===== config.mk =====
export PLATFORM = asap7
export DESIGN_NAME = alu_mult_seq
export DESIGN_NICKNAME = d
export VERILOG_FILES = /design/src/rtl/alu_seq_pkg.sv /design/src/rtl/alu_seq_step.sv /design/src/rtl/alu_mult_seq.sv
export SDC_FILE = /design/constraint.sdc
export NUM_CORES = 1
export LEC_CHECK = 0
export BUFFER_PORTS_ARGS = -buffer_cell BUFx2_ASAP7_75t_R
export CAP_MARGIN = 20
export CORE_ASPECT_RATIO = 0.7
export CORE_MARGIN = 1
export CORE_UTILIZATION = 48
export CORNER = TC
export DETAILED_ROUTE_END_ITERATION = 7
export PLACE_DENSITY = 0.76
export SLEW_MARGIN = 20
export SYNTH_ARGS = -nofsm -noshare
export SYNTH_HDL_FRONTEND = slang
export SYNTH_HIERARCHICAL = 1
export SYNTH_MINIMUM_KEEP_SIZE = 0
export SYNTH_SLANG_ARGS = --single-unit

===== constraint.sdc =====
# times in ps, capacitances in fF
create_clock -name clock -period 240 [get_ports clock]
set_input_delay 12 -clock clock [delete_from_list [all_inputs] [get_ports clock]]
set_output_delay 12 -clock clock [all_outputs]
set_load 2 [all_outputs]

===== src/rtl/alu_seq_pkg.sv =====
// Shared constants for the multiply/divide sequencer: ALU op codes, state encoding, defaults.
// The DIV state exists only when ALU_MULT_SEQ_DIV_EN is defined.
package alu_seq_pkg;

  localparam int WIDTH_DEF = 16;
  localparam int CNT_W_DEF = 4;

  // Bit 3 = ainvert, bit 2 = binvert (and carry-in), bits 1:0 = and/or/add/slt
  localparam logic [3:0] ALU_AND = 4'b0000;
  localparam logic [3:0] ALU_OR  = 4'b0001;
  localparam logic [3:0] ALU_ADD = 4'b0010;
  localparam logic [3:0] ALU_SUB = 4'b0110;
  localparam logic [3:0] ALU_SLT = 4'b0111;
  localparam logic [3:0] ALU_NOR = 4'b1100;

`ifdef ALU_MULT_SEQ_DIV_EN
  typedef enum logic [1:0] {
    S_IDLE = 2'd0,
    S_MUL  = 2'd1,
    S_DIV  = 2'd2,
    S_DONE = 2'd3
  } seq_state_t;
`else
  typedef enum logic [1:0] {
    S_IDLE = 2'd0,
    S_MUL  = 2'd1,
    S_DONE = 2'd3
  } seq_state_t;
`endif

endpackage


===== src/rtl/alu_seq_step.sv =====
// One shift-add (multiply) or restoring shift-subtract (divide) step for the {hi, lo} pair.
// The shared ALU only returns a 16-bit sum, so the carry/borrow is rebuilt here from the MSBs.
module alu_seq_step
  import alu_seq_pkg::*;
#(
  parameter int WIDTH = WIDTH_DEF
) (
  input  logic             div_mode_i,
  input  logic [WIDTH-1:0] hi_i,
  input  logic [WIDTH-1:0] lo_i,
  input  logic [WIDTH-1:0] operand_i,
  input  logic [WIDTH-1:0] alu_result_i,
  output logic [WIDTH-1:0] rem_shift_o,
  output logic [WIDTH-1:0] hi_o,
  output logic [WIDTH-1:0] lo_o
);

  logic carry;
  logic noBorrow;
  logic divOk;

  assign rem_shift_o = {hi_i[WIDTH-2:0], lo_i[WIDTH-1]};

  // hi[15] set before the shift means the true partial remainder is 17 bits and always >= divisor
  always_comb begin
    carry    = (hi_i[WIDTH-1] & operand_i[WIDTH-1]) |
               ((hi_i[WIDTH-1] | operand_i[WIDTH-1]) & ~alu_result_i[WIDTH-1]);
    noBorrow = (rem_shift_o[WIDTH-1] & ~operand_i[WIDTH-1]) |
               ((rem_shift_o[WIDTH-1] | ~operand_i[WIDTH-1]) & ~alu_result_i[WIDTH-1]);
    divOk    = hi_i[WIDTH-1] | noBorrow;
    hi_o     = hi_i;
    lo_o     = lo_i;
    if (div_mode_i) begin
      hi_o = divOk ? alu_result_i : rem_shift_o;
      lo_o = {lo_i[WIDTH-2:0], divOk};
    end else if (lo_i[0]) begin
      hi_o = {carry, alu_result_i[WIDTH-1:1]};
      lo_o = {alu_result_i[0], lo_i[WIDTH-1:1]};
    end else begin
      hi_o = {1'b0, hi_i[WIDTH-1:1]};
      lo_o = {hi_i[0], lo_i[WIDTH-1:1]};
    end
  end

endmodule


===== src/rtl/alu_mult_seq.sv =====
// Multi-cycle multiply/divide sequencer that time-shares the 16-bit ALU, one iteration per clock.
// Optional divide support is compiled in with the macro ALU_MULT_SEQ_DIV_EN.
module alu_mult_seq
  import alu_seq_pkg::*;
#(
  parameter int WIDTH = WIDTH_DEF,
  parameter int CNT_W = CNT_W_DEF
) (
  input  logic             clock,
  input  logic             reset,
  input  logic             start,
  input  logic             op_div,
  input  logic [WIDTH-1:0] src_a,
  input  logic [WIDTH-1:0] src_b,
  output logic             busy,
  output logic             done,
  output logic [WIDTH-1:0] hi,
  output logic [WIDTH-1:0] lo,
  output logic [3:0]       alu_op,
  output logic [WIDTH-1:0] alu_a,
  output logic [WIDTH-1:0] alu_b,
  input  logic [WIDTH-1:0] alu_result
);

  seq_state_t       state_q;
  logic [WIDTH-1:0] hi_q;
  logic [WIDTH-1:0] lo_q;
  logic [WIDTH-1:0] mcand_q;
  logic [CNT_W-1:0] cnt_q;
  logic             busy_q;
  logic             done_q;
  logic [WIDTH-1:0] hi_d;
  logic [WIDTH-1:0] lo_d;
  logic [WIDTH-1:0] remShift;
  logic [WIDTH-1:0] stepOperand;
  logic             stepDiv;

`ifdef ALU_MULT_SEQ_DIV_EN
  logic [WIDTH-1:0] dvsr_q;

  assign stepDiv     = (state_q == S_DIV);
  assign stepOperand = stepDiv ? dvsr_q : mcand_q;
`else
  logic unusedOpDiv;

  assign unusedOpDiv = op_div;
  assign stepDiv     = 1'b0;
  assign stepOperand = mcand_q;
`endif

  alu_seq_step #(.WIDTH(WIDTH)) u_step (
    .div_mode_i  (stepDiv),
    .hi_i        (hi_q),
    .lo_i        (lo_q),
    .operand_i   (stepOperand),
    .alu_result_i(alu_result),
    .rem_shift_o (remShift),
    .hi_o        (hi_d),
    .lo_o        (lo_d)
  );

  // The ALU is parked on AND with zero operands whenever no iteration is running
  always_comb begin
    alu_op = ALU_AND;
    alu_a  = '0;
    alu_b  = '0;
    case (state_q)
      S_MUL: begin
        alu_op = ALU_ADD;
        alu_a  = hi_q;
        alu_b  = mcand_q;
      end
`ifdef ALU_MULT_SEQ_DIV_EN
      S_DIV: begin
        alu_op = ALU_SUB;
        alu_a  = remShift;
        alu_b  = dvsr_q;
      end
`endif
      default: ;
    endcase
  end

  always_ff @(posedge clock) begin
    if (reset) begin
      state_q <= S_IDLE;
      hi_q    <= '0;
      lo_q    <= '0;
      mcand_q <= '0;
      cnt_q   <= '0;
      busy_q  <= 1'b0;
      done_q  <= 1'b0;
`ifdef ALU_MULT_SEQ_DIV_EN
      dvsr_q  <= '0;
`endif
    end else begin
      case (state_q)
        S_IDLE: begin
          done_q <= 1'b0;
          if (start) begin
            cnt_q  <= '0;
            hi_q   <= '0;
            busy_q <= 1'b1;
`ifdef ALU_MULT_SEQ_DIV_EN
            if (op_div) begin
              // Divide by zero short-circuits straight to DONE with an all-ones quotient
              if (src_b == '0) begin
                hi_q    <= src_a;
                lo_q    <= '1;
                state_q <= S_DONE;
                done_q  <= 1'b1;
              end else begin
                lo_q    <= src_a;
                dvsr_q  <= src_b;
                state_q <= S_DIV;
              end
            end else begin
              lo_q    <= src_b;
              mcand_q <= src_a;
              state_q <= S_MUL;
            end
`else
            lo_q    <= src_b;
            mcand_q <= src_a;
            state_q <= S_MUL;
`endif
          end
        end
`ifdef ALU_MULT_SEQ_DIV_EN
        S_MUL, S_DIV: begin
`else
        S_MUL: begin
`endif
          hi_q  <= hi_d;
          lo_q  <= lo_d;
          cnt_q <= cnt_q + CNT_W'(1);
          if (cnt_q == CNT_W'(WIDTH - 1)) begin
            state_q <= S_DONE;
            done_q  <= 1'b1;
          end
        end
        S_DONE: begin
          done_q  <= 1'b0;
          busy_q  <= 1'b0;
          state_q <= S_IDLE;
        end
        default: begin
          done_q  <= 1'b0;
          busy_q  <= 1'b0;
          state_q <= S_IDLE;
        end
      endcase
    end
  end

  assign busy = busy_q;
  assign done = done_q;
  assign hi   = hi_q;
  assign lo   = lo_q;

endmodule

==> implementation parameters, run 1 <==
Parameter                              Value

Clocking
  Worst skew pair latency ... 61 ps
  # H-tree levels ... 2
  Sink Count ... 56
  Clock Path Buffers ... 2
  TritonCTS clock tree ... done
  TritonCTS buffer count ... 5
  CTS Root Buffer Type ... BUFx4_ASAP7_75t_R
  Worst-path clk slew ... 32 ps

Synth
  Cell Area, Synth ... 52.3 µm²
  Count of yosys warnings during synthesis ... 33
  Number of instances in the synthesized netlist ... 475
  Mean cell area of the mapped netlist ... 0.110 µm²

Global route
  Pin count of the biggest net entering global routing ... 53
  Global-route wire length before repair ... 2070 µm
  Vias in the first global route ... 4537
  Global routing M3 resource utilization ... 19.2%
  Fraction of M4 tracks used by global routing ... 3.05%
  Busiest grt layer ... M2
  Overall Global Routing Usage ... 10.1%
  Routing usage on M2 ... 24.0%
  Overflow after GRT ... 0

Setup path
  Critical Path Source Type ... flip-flop
  Arrival @ worst endpoint ... 233 ps
  Crit path buffers/inverters ... 3
  Required time of the worst setup path ... 228 ps
  Worst-path fanout max ... 24
  Stages on worst setup path ... 4
  Crit-path leading delay family ... buffers and inverters
  Max incr delay on CP ... 65 ps
  Worst reg2reg path depth ... 5
  Kind of critical path ... reg2out
  Kind of end point of the critical path ... output pin
  CP max stage cell ... DFFHQNx1_ASAP7_75t_R
  Worst path cell trace ... INVx3 > BUFx6f > AND3x1 > BUFx2

STA
  Unrepaired setup endpoints after global routing ... yes
  Pins over their slew limit ... 0
  Pin slew with the least headroom to its limit ... 118 ps
  Number of hold violations in the final report ... 0
  Slew margin rel. ... 63.1%
  Final hold slack ... 11.9 ps
  Min Tclk post-route ... 245 ps
  Final-report setup violation count ... 18
  Post-route setup slack ... -4.73 ps
  Setup skew after layout ... 3.58 ps
  Achievable clock frequency ... 4090 MHz
  Final setup TNS ... -53.2 ps
  Share of the clock period used by the worst path after layout ... 102%

Hold path
  Kind of path behind the tightest hold check ... in2reg
  Number of cells on the worst hold path ... 4

Place
  HPWL Detailed ... 867 µm
  Final weighted congestion of routability-driven global placement ... 0.564
  Pre-CTS worst setup slack ... 5.21 ps
  Cell count after placement ... 634
  Count of port buffers added during placement ... 117

Final layout
  Share of final-layout standard cells stronger than drive strength 1 ... 44.8%
  Core occupancy in the finished layout ... 62.7%
  Cell Count, Final, Fillers Out ... 702
  Nets ... 689
  Antenna Cells ... 0
  Area added between synthesis and finish ... 28.7%

Pwr
  Total power density per cell area ... 10300 nW/µm²
  Static Leak ... 62.3 nW
  Worst IR drop on VDD ... 3.40 mV

Floorplan
  Starting utilization of the core area ... 48.7%
  Number of placement rows ... 32
  Core outline area ... 107 µm²
  Die Y-Extent ... 10.7 µm
  Die area ... 155 µm²
  Horiz. Die Dim ... 14.5 µm
  Ports ... 122

Status
  Result of the run ... complete, but fails checks
  Violations in the final reports ... negative setup slack

Route
  Count of nets left with antenna violations after detail routing ... 0
  Total Routed Length ... 1300 µm
  Number of iterations in the first detailed-routing pass ... 3
  DR vias ... 4943
  Post-detailed-route DRC marker count ... 0
  Vias/cell ... 7.04
  Routed wire per std cell ... 1.85 µm
  Drt initial violations ... 283

Run
  Number of violations of the max-capacitance limit ... 0
-- flip-flops by register name, summed over array words and instances (netlist names) --
signal	flops
state_q	2
hi	16
mcand_q	16
lo	16
done	1
busy	1
cnt_q	4
-- layout make-up --
class	count	area, µm²
Fill cell	567	40.0
Multi-Input combinational cell	299	28.9
Sequential cell	56	16.3
Timing Repair Buffer	193	15.6
Inverter	73	3.30
Tap cell	64	1.87
Clock buffer	5	0.510
Tie cell	9	0.394
Clock inverter	3	0.277
-- metrics by stage --
| step | cell area (µm²) | power (mW) |
|---|---|---|
| 6_report | 67.3 | 0.690 |
| 5_1_grt | 67.3 | 0.712 |
| 4_1_cts | 66.1 | 0.683 |
| 3_5_place_dp | 61.1 | 0.535 |
| 3_3_place_gp | 61.1 | 0.533 |
| 2_1_floorplan | 53.0 | 0.496 |
-- layer usage --
metal | vias to the layer above | wire length, µm | part of all wire (%)
M1 | 1932 | - | -
M2 | 2571 | 497 | 38
M3 | 360 | 595 | 46
M4 | 80 | 144 | 11
M5 | 0 | 64 | 4.9
M6 | 0 | 0 | 0
M7 | - | 0 | 0
-- layout by cell type, fill, tap and decap left out, types with 6 or more instances in the layout --
master and n:
OA211x2_ASAP7_75t_R 50, AO21x1_ASAP7_75t_R 66, AND2x2_ASAP7_75t_R 16, BUFx3_ASAP7_75t_R 32, AND3x1_ASAP7_75t_R 50, BUFx2_ASAP7_75t_R 149, OR4x2_ASAP7_75t_R 6, BUFx6f_ASAP7_75t_R 10
INVx1_ASAP7_75t_R 68, NAND2x1_ASAP7_75t_R 48, NOR2x1_ASAP7_75t_R 20, TIELOx1_ASAP7_75t_R 9, DFFHQNx1_ASAP7_75t_R 55, AO32x1_ASAP7_75t_R 17, OR4x1_ASAP7_75t_R 10
-- path summary, 6_finish.rpt --
path | startpoint | to | slack [ps]
worst max-delay path | state_q[0] | alu_a[11] | -5
worst min-delay path | src_a[0] | mcand_q[0] | 12
worst max register to register | state_q[1] | lo[4] | 6
worst min register to register | done | done | 52
-- where the power goes --
group	total [mW]	internal, mW	switching [mW]
logic	0.241	0.126	0.115
registers	0.307	0.298	0.00943
clock network	0.142	0.0455	0.0962
total	0.690	0.470	0.221
-- worst min-delay path, stage by stage --
cell and delay, ps:
BUFx2_ASAP7_75t_R 15, BUFx2_ASAP7_75t_R 17, BUFx2_ASAP7_75t_R 17, OA211x2_ASAP7_75t_R 30
-- repair_timing --
action / CTS / global route
hold buffers: 53 / 0
endpoints found under the hold margin: 35 / 0
resized for setup: 3 / 32
endpoints found under the setup margin: 33 / 39
pin swaps: 1 / 8
setup buffers: 3 / 4
No activity file was read; power rests on OpenSTA's default activity.
==> run 2, diff against run 1 <==
--- a/config.mk
+++ b/config.mk
@@ -7,8 +7,7 @@
 export LEC_CHECK = 0
 export BUFFER_PORTS_ARGS = -buffer_cell BUFx2_ASAP7_75t_R
-export CAP_MARGIN = 20
 export CORE_ASPECT_RATIO = 0.7
 export CORE_MARGIN = 1
-export CORE_UTILIZATION = 48
+export CORE_UTILIZATION = 50
 export CORNER = TC
 export DETAILED_ROUTE_END_ITERATION = 7
==> constraint.sdc (replaced) <==
# times in ps, capacitances in fF
create_clock -name clock -period 230 [get_ports clock]
set_input_delay 23 -clock clock [delete_from_list [all_inputs] [get_ports clock]]
set_output_delay 23 -clock clock [all_outputs]
set_load 2 [all_outputs]
==> run 2 against run 1 <==
Effect of this change:
- the flow still finishes with violations (negative setup slack)
- critical path depth unchanged
- global-route usage about the same
- combinational power increased by 6%
- sequential cell count unchanged
- hold slack got worse by 3.0 ps
- first-iteration DRC count decreased by 65%
- utilization increased by 4.2 points
- routed wire length increased by 0.54%
- power increased by 5.3%
- critical endpoint is now alu_a[6]
==> implementation parameters, run 2 (synthesis gave the netlist of run 1 again) <==
Parameter                              Value

Clocking
  CTS Root Buffer Type ... BUFx4_ASAP7_75t_R
  # H-tree levels ... 2
  Worst skew pair latency ... 59 ps
  Worst-path clk slew ... 29 ps
  TritonCTS clock tree ... done
  TritonCTS buffer count ... 5
  Sink Count ... 56
  Clock Path Buffers ... 2

Route
  DR vias ... 4877
  M3 wire length ... 598 µm
  Post-detailed-route DRC marker count ... 0
  Total Routed Length ... 1310 µm
  M4 wire len ... 162 µm
  Count of nets left with antenna violations after detail routing ... 0
  Drt initial violations ... 98
  Routed wire per std cell ... 1.91 µm
  Number of iterations in the first detailed-routing pass ... 3
  Vias/cell ... 7.11
  DRT M2 WL ... 490 µm

Floorplan
  Die area ... 150 µm²
  Number of placement rows ... 31
  Starting utilization of the core area ... 51.4%
  Die Y-Extent ... 10.6 µm
  Ports ... 122
  Core outline area ... 102 µm²
  Horiz. Die Dim ... 14.2 µm

Global route
  Busiest grt layer ... M2
  Global routing M3 resource utilization ... 18.8%
  Overall Global Routing Usage ... 10.1%
  Overflow after GRT ... 0
  Pin count of the biggest net entering global routing ... 48
  Routing usage on M2 ... 24.2%
  Vias in the first global route ... 4332
  Global-route wire length before repair ... 1990 µm
  Fraction of M4 tracks used by global routing ... 3.70%

STA
  Slew margin rel. ... 69.1%
  Post-route setup slack ... -14.6 ps
  Setup skew after layout ... 3.82 ps
  Pins over their slew limit ... 0
  Min Tclk post-route ... 245 ps
  Share of the clock period used by the worst path after layout ... 106%
  Final-report setup violation count ... 53
  Number of hold violations in the final report ... 0
  Pin slew with the least headroom to its limit ... 98.9 ps
  Achievable clock frequency ... 4090 MHz
  Unrepaired setup endpoints after global routing ... yes

Pwr
  Worst IR drop on VDD ... 3.26 mV
  Total Power ... 0.727 mW
  Total power density per cell area ... 10700 nW/µm²
  Static Leak ... 66.9 nW

Hold path
  Start point of the worst hold path ... src_a[4]
  Number of cells on the worst hold path ... 3
  Worst Hold Endpoint ... mcand_q[4]
  Kind of path behind the tightest hold check ... in2reg

Final layout
  Share of final-layout standard cells stronger than drive strength 1 ... 45.0%
  Nets ... 676
  Commonest cells after routing, fill and taps aside ... BUFx2_ASAP7_75t_R (108), INVx1_ASAP7_75t_R (67), AO21x1_ASAP7_75t_R (66)
  Antenna Cells ... 0
  Most common cell after layout, fill and taps aside ... BUFx2_ASAP7_75t_R
  FILL cells ... 584
  Area added between synthesis and finish ... 30.2%

Setup path
  Worst reg-to-reg setup slack ... -6 ps
  Endpoint of the most critical register-to-register path ... lo[9]
  Crit Reg-Reg Startpoint ... state_q[0]
  Worst-path fanout max ... 14
  Kind of critical path ... reg2out
  Arrival @ worst endpoint ... 222 ps
  Critical Path Source Type ... flip-flop
  Kind of end point of the critical path ... output pin
  Worst reg2reg path depth ... 7
  Required time of the worst setup path ... 207 ps

Status
  Violations in the final reports ... negative setup slack
  Result of the run ... complete, but fails checks

Run
  Number of violations of the max-capacitance limit ... 0

Place
  HPWL Detailed ... 888 µm
  Final weighted congestion of routability-driven global placement ... 0.555
  Pre-CTS worst setup slack ... 3.94 ps
  Count of port buffers added during placement ... 117
## run 2: cell types whose count changed in the layout (fill, tap and decap cells not counted), moves of 2 or more
| cell | previous run | this run |
|---|---|---|
| BUFx3_ASAP7_75t_R | 32 | 53 |
| INVx5_ASAP7_75t_R | 2 | 0 |
| NOR2x1_ASAP7_75t_R | 20 | 12 |
| BUFx12f_ASAP7_75t_R | 2 | 6 |
| NOR2x2_ASAP7_75t_R | 0 | 8 |
| BUFx2_ASAP7_75t_R | 149 | 108 |
| BUFx6f_ASAP7_75t_R | 10 | 13 |
## run 2: metal layers
metal	up-vias	part of all wire [%]
M1	1905	-
M2	2514	37
M3	383	46
M4	75	12
M5	0	4.4
M6	0	0
M7	-	0
## run 2: critical path: stages (launching register included)
cell and delay (ps):
DFFHQNx1_ASAP7_75t_R 64, INVx3_ASAP7_75t_R 21, BUFx6f_ASAP7_75t_R 25, AND3x1_ASAP7_75t_R 27, BUFx3_ASAP7_75t_R 20
## run 2: area by class of cell
class                           count  area [µm²]  share of cell area (%)
Tie cell                            9       0.394                   0.578
Tap cell                           62        1.81                    2.66
Clock buffer                        7       0.787                    1.16
Inverter                           73        3.31                    4.86
Sequential cell                    56        16.3                    24.0
Timing Repair Buffer              180        16.0                    23.5
Multi-Input combinational cell    299        29.4                    43.2
## run 2: how the worst max path moves through the flow
stage | from | to | slack (ps) | depth (start not counted)
after global routing | state_q[0] | alu_a[3] | -22 | 4
after detailed placement | lo[0] | hi[4] | 4 | 7
after floorplan | lo[0] | lo[15] | -16 | 9
final | state_q[0] | alu_a[6] | -15 | 4
after CTS | state_q[0] | alu_a[5] | -15 | 4
after global placement | lo[0] | hi[4] | 6 | 7
## run 2: stage by stage
stage          hold slack [ps]  std cells  util, %  TNS (ps)  cell area, µm²
6_report                  8.95        686     66.9      -450            68.1
3_3_place_gp              45.1        639     60.8         0            61.8
2_1_floorplan             17.7        483        -      -154            53.0
5_1_grt                   5.38        686     66.9      -887            68.1
3_5_place_dp              46.2        639     60.8         0            61.8
4_1_cts                   7.79        671     64.7      -446            65.8
## run 2: power breakdown
| group | total (mW) | switching [mW] | internal (mW) | leakage (nW) |
|---|---|---|---|---|
| clock | 0.150 | 0.0875 | 0.0623 | 0.972 |
| sequential | 0.321 | 0.00982 | 0.311 | 12.6 |
| combinational | 0.256 | 0.122 | 0.134 | 53.3 |
| total | 0.727 | 0.219 | 0.508 | 66.9 |
## run 2: timing repair
item / 4_1_cts / 5_1_grt
hold endpoints to repair: 19 / 0
setup buffers: 5 / 8
gates resized for setup: 49 / 21
hold buffers: 19 / 0
pin swaps: 0 / 2
endpoints found under the setup margin: 33 / 60
cloned: 1 / 7
==> run 3, diff against run 2 <==
Settings changed: PLACE_DENSITY 0.76 to 0.9, SKIP_CTS_REPAIR_TIMING from default to 1.
==> run 3 against run 2 <==
Effect of this change:
- the run still ends with negative setup slack unresolved
- count of clock-buffer cells in the layout decreased by 1
- hold slack worse by 4.5 ps
- largest cell class unchanged
- register-to-register slack is essentially flat
- non-clock buffer count shrank 15
- largest power group unchanged
- combinational power is 2% lower
==> implementation parameters, run 3 (synthesis gave the netlist of run 1 again) <==
Parameter                              Value

Status
  Result of the run ... complete, but fails checks
  Violations in the final reports ... negative setup slack

Route
  M4 wire len ... 166 µm
  Post-detailed-route DRC marker count ... 0
  Total Routed Length ... 1310 µm
  Routed wire per std cell ... 1.95 µm
  M3 wire length ... 621 µm
  Vias/cell ... 7.06
  Drt initial violations ... 151
  Number of iterations in the first detailed-routing pass ... 4
  Count of nets left with antenna violations after detail routing ... 0
  Highest Signal Layer ... M5
  DR vias ... 4746
  DRT M2 WL ... 463 µm

Place
  HPWL Detailed ... 905 µm
  Final weighted congestion of routability-driven global placement ... 0.575
  Cell count after placement ... 636
  Count of port buffers added during placement ... 117

Final layout
  Antenna Cells ... 0
  Commonest cells after routing, fill and taps aside ... BUFx2_ASAP7_75t_R (106), INVx1_ASAP7_75t_R (66), AO21x1_ASAP7_75t_R (66)
  Core occupancy in the finished layout ... 65.5%
  FILL cells ... 515
  Nets ... 661
  Most common cell after layout, fill and taps aside ... BUFx2_ASAP7_75t_R
  Area occupied by multi-input gates ... 29.1 µm²
  Storage element area ... 16.3 µm²
  Share of final-layout standard cells stronger than drive strength 1 ... 43.1%
  Cell Count, Final, Fillers Out ... 672
  Area added between synthesis and finish ... 27.5%

Clocking
  TritonCTS clock tree ... done
  Worst skew pair latency ... 61 ps
  TritonCTS buffer count ... 5
  Clock Path Buffers ... 2
  Worst-path clk slew ... 35 ps
  Sink Count ... 56
  # H-tree levels ... 2
  CTS Root Buffer Type ... BUFx4_ASAP7_75t_R

STA
  Slew margin rel. ... 68.1%
  Unrepaired setup endpoints after global routing ... yes
  Post-route setup slack ... -29.2 ps
  Setup skew after layout ... 4.60 ps
  Final-report setup violation count ... 45
  Final hold slack ... 4.46 ps
  Achievable clock frequency ... 3860 MHz
  Share of the clock period used by the worst path after layout ... 113%
  Number of hold violations in the final report ... 0
  Min Tclk post-route ... 259 ps
  Pin slew with the least headroom to its limit ... 102 ps
  Pins over their slew limit ... 0
  Final setup TNS ... -870 ps

Setup path
  Crit Reg-Reg Startpoint ... lo[0]
  Worst setup path start ... state_q[1]
  Kind of end point of the critical path ... output pin
  Worst-path fanout max ... 37
  CP max stage cell ... DFFHQNx2_ASAP7_75t_R
  Max incr delay on CP ... 85 ps
  Critical Path Source Type ... flip-flop
  Worst path cell trace ... BUFx12f > AND3x1 > BUFx3
  Kind of critical path ... reg2out
  Worst reg2reg path depth ... 8
  Required time of the worst setup path ... 207 ps
  Arrival @ worst endpoint ... 236 ps
  Worst reg-to-reg setup slack ... -7 ps
  Capturing instance or port of the critical path ... alu_a[1]
  Endpoint of the most critical register-to-register path ... lo[15]

Pwr
  Total power density per cell area ... 11500 nW/µm²
  Power share of the sequential group ... 41.8%
  Clock network power share ... 25.4%
  Worst IR drop on VDD ... 4.37 mV
  Static Leak ... 63.2 nW
  Int Pwr ... 0.531 mW
  Switching portion of total power ... 30.8%
  Total Power ... 0.767 mW
  NetSw ... 0.236 mW
  Fraction of power consumed by combinational cells ... 32.8%

Global route
  Vias in the first global route ... 4270
  Overflow after GRT ... 0
  Pin count of the biggest net entering global routing ... 48
  Overall Global Routing Usage ... 10.0%
  Global-route wire length before repair ... 1970 µm

Floorplan
  Die area ... 150 µm²
  Core outline area ... 102 µm²
  Horiz. Die Dim ... 14.2 µm
  Ports ... 122
  Number of placement rows ... 31
  Starting utilization of the core area ... 51.4%
  Die Y-Extent ... 10.6 µm

Hold path
  Kind of path behind the tightest hold check ... in2reg

Run
  Number of violations of the max-capacitance limit ... 0
## run 3: changes by cell type in the layout (fill, tap and decap cells not counted), sizes merged
cell	previous run	this run
BUF	187	171
CKINVDC	0	1
INV	73	74
## run 3: worst min-delay path by stage
stage,from,depth (start not counted),slack (ps),to
6_report,src_a[4],3,4,mcand_q[4]
2_1_floorplan,reset,1,18,cnt_q[1]
3_3_place_gp,reset,2,44,cnt_q[1]
3_5_place_dp,reset,2,45,cnt_q[1]
4_1_cts,reset,2,-24,cnt_q[1]
5_1_grt,src_a[11],3,1,mcand_q[11]
## run 3: power by group through the flow
stage | logic, mW | registers, mW | clock network [mW]
2_1_floorplan | 0.185 | 0.332 | 0
3_3_place_gp | 0.224 | 0.333 | 0
3_5_place_dp | 0.227 | 0.333 | 0
4_1_cts | 0.228 | 0.321 | 0.196
5_1_grt | 0.262 | 0.321 | 0.205
6_report | 0.252 | 0.321 | 0.195
## run 3: critical path, delay by kind of cell, from the launching register on
kind	cells	cell delay, ps
and+or+nand+nor	1	29
buffers and inverters	2	54
DFF	1	85
## run 3: final cells by class
cell class | count | area share [%]
Clock buffer | 6 | 1.42
Clock inverter | 2 | 0.678
Inverter | 73 | 4.99
Multi-Input combinational cell | 299 | 43.7
Sequential cell | 56 | 24.5
Tap cell | 62 | 2.71
Tie cell | 9 | 0.591
Timing Repair Buffer | 165 | 21.4
## run 3: metrics by stage
step	instance area (µm²)	worst slack, ps
after global placement	61.4	2.69
final	66.6	-29.2
after detailed placement	61.4	0.695
after global routing	66.6	-36.1
after CTS	62.8	-61.7
after floorplan	53.0	-15.9
## run 3: routing by layer
layer	up-vias	global-route usage [%]
M3	360	18.8
M5	0	3.16
M7	-	0
M1	1876	-
M4	79	3.05
M6	0	0
M2	2431	23.8
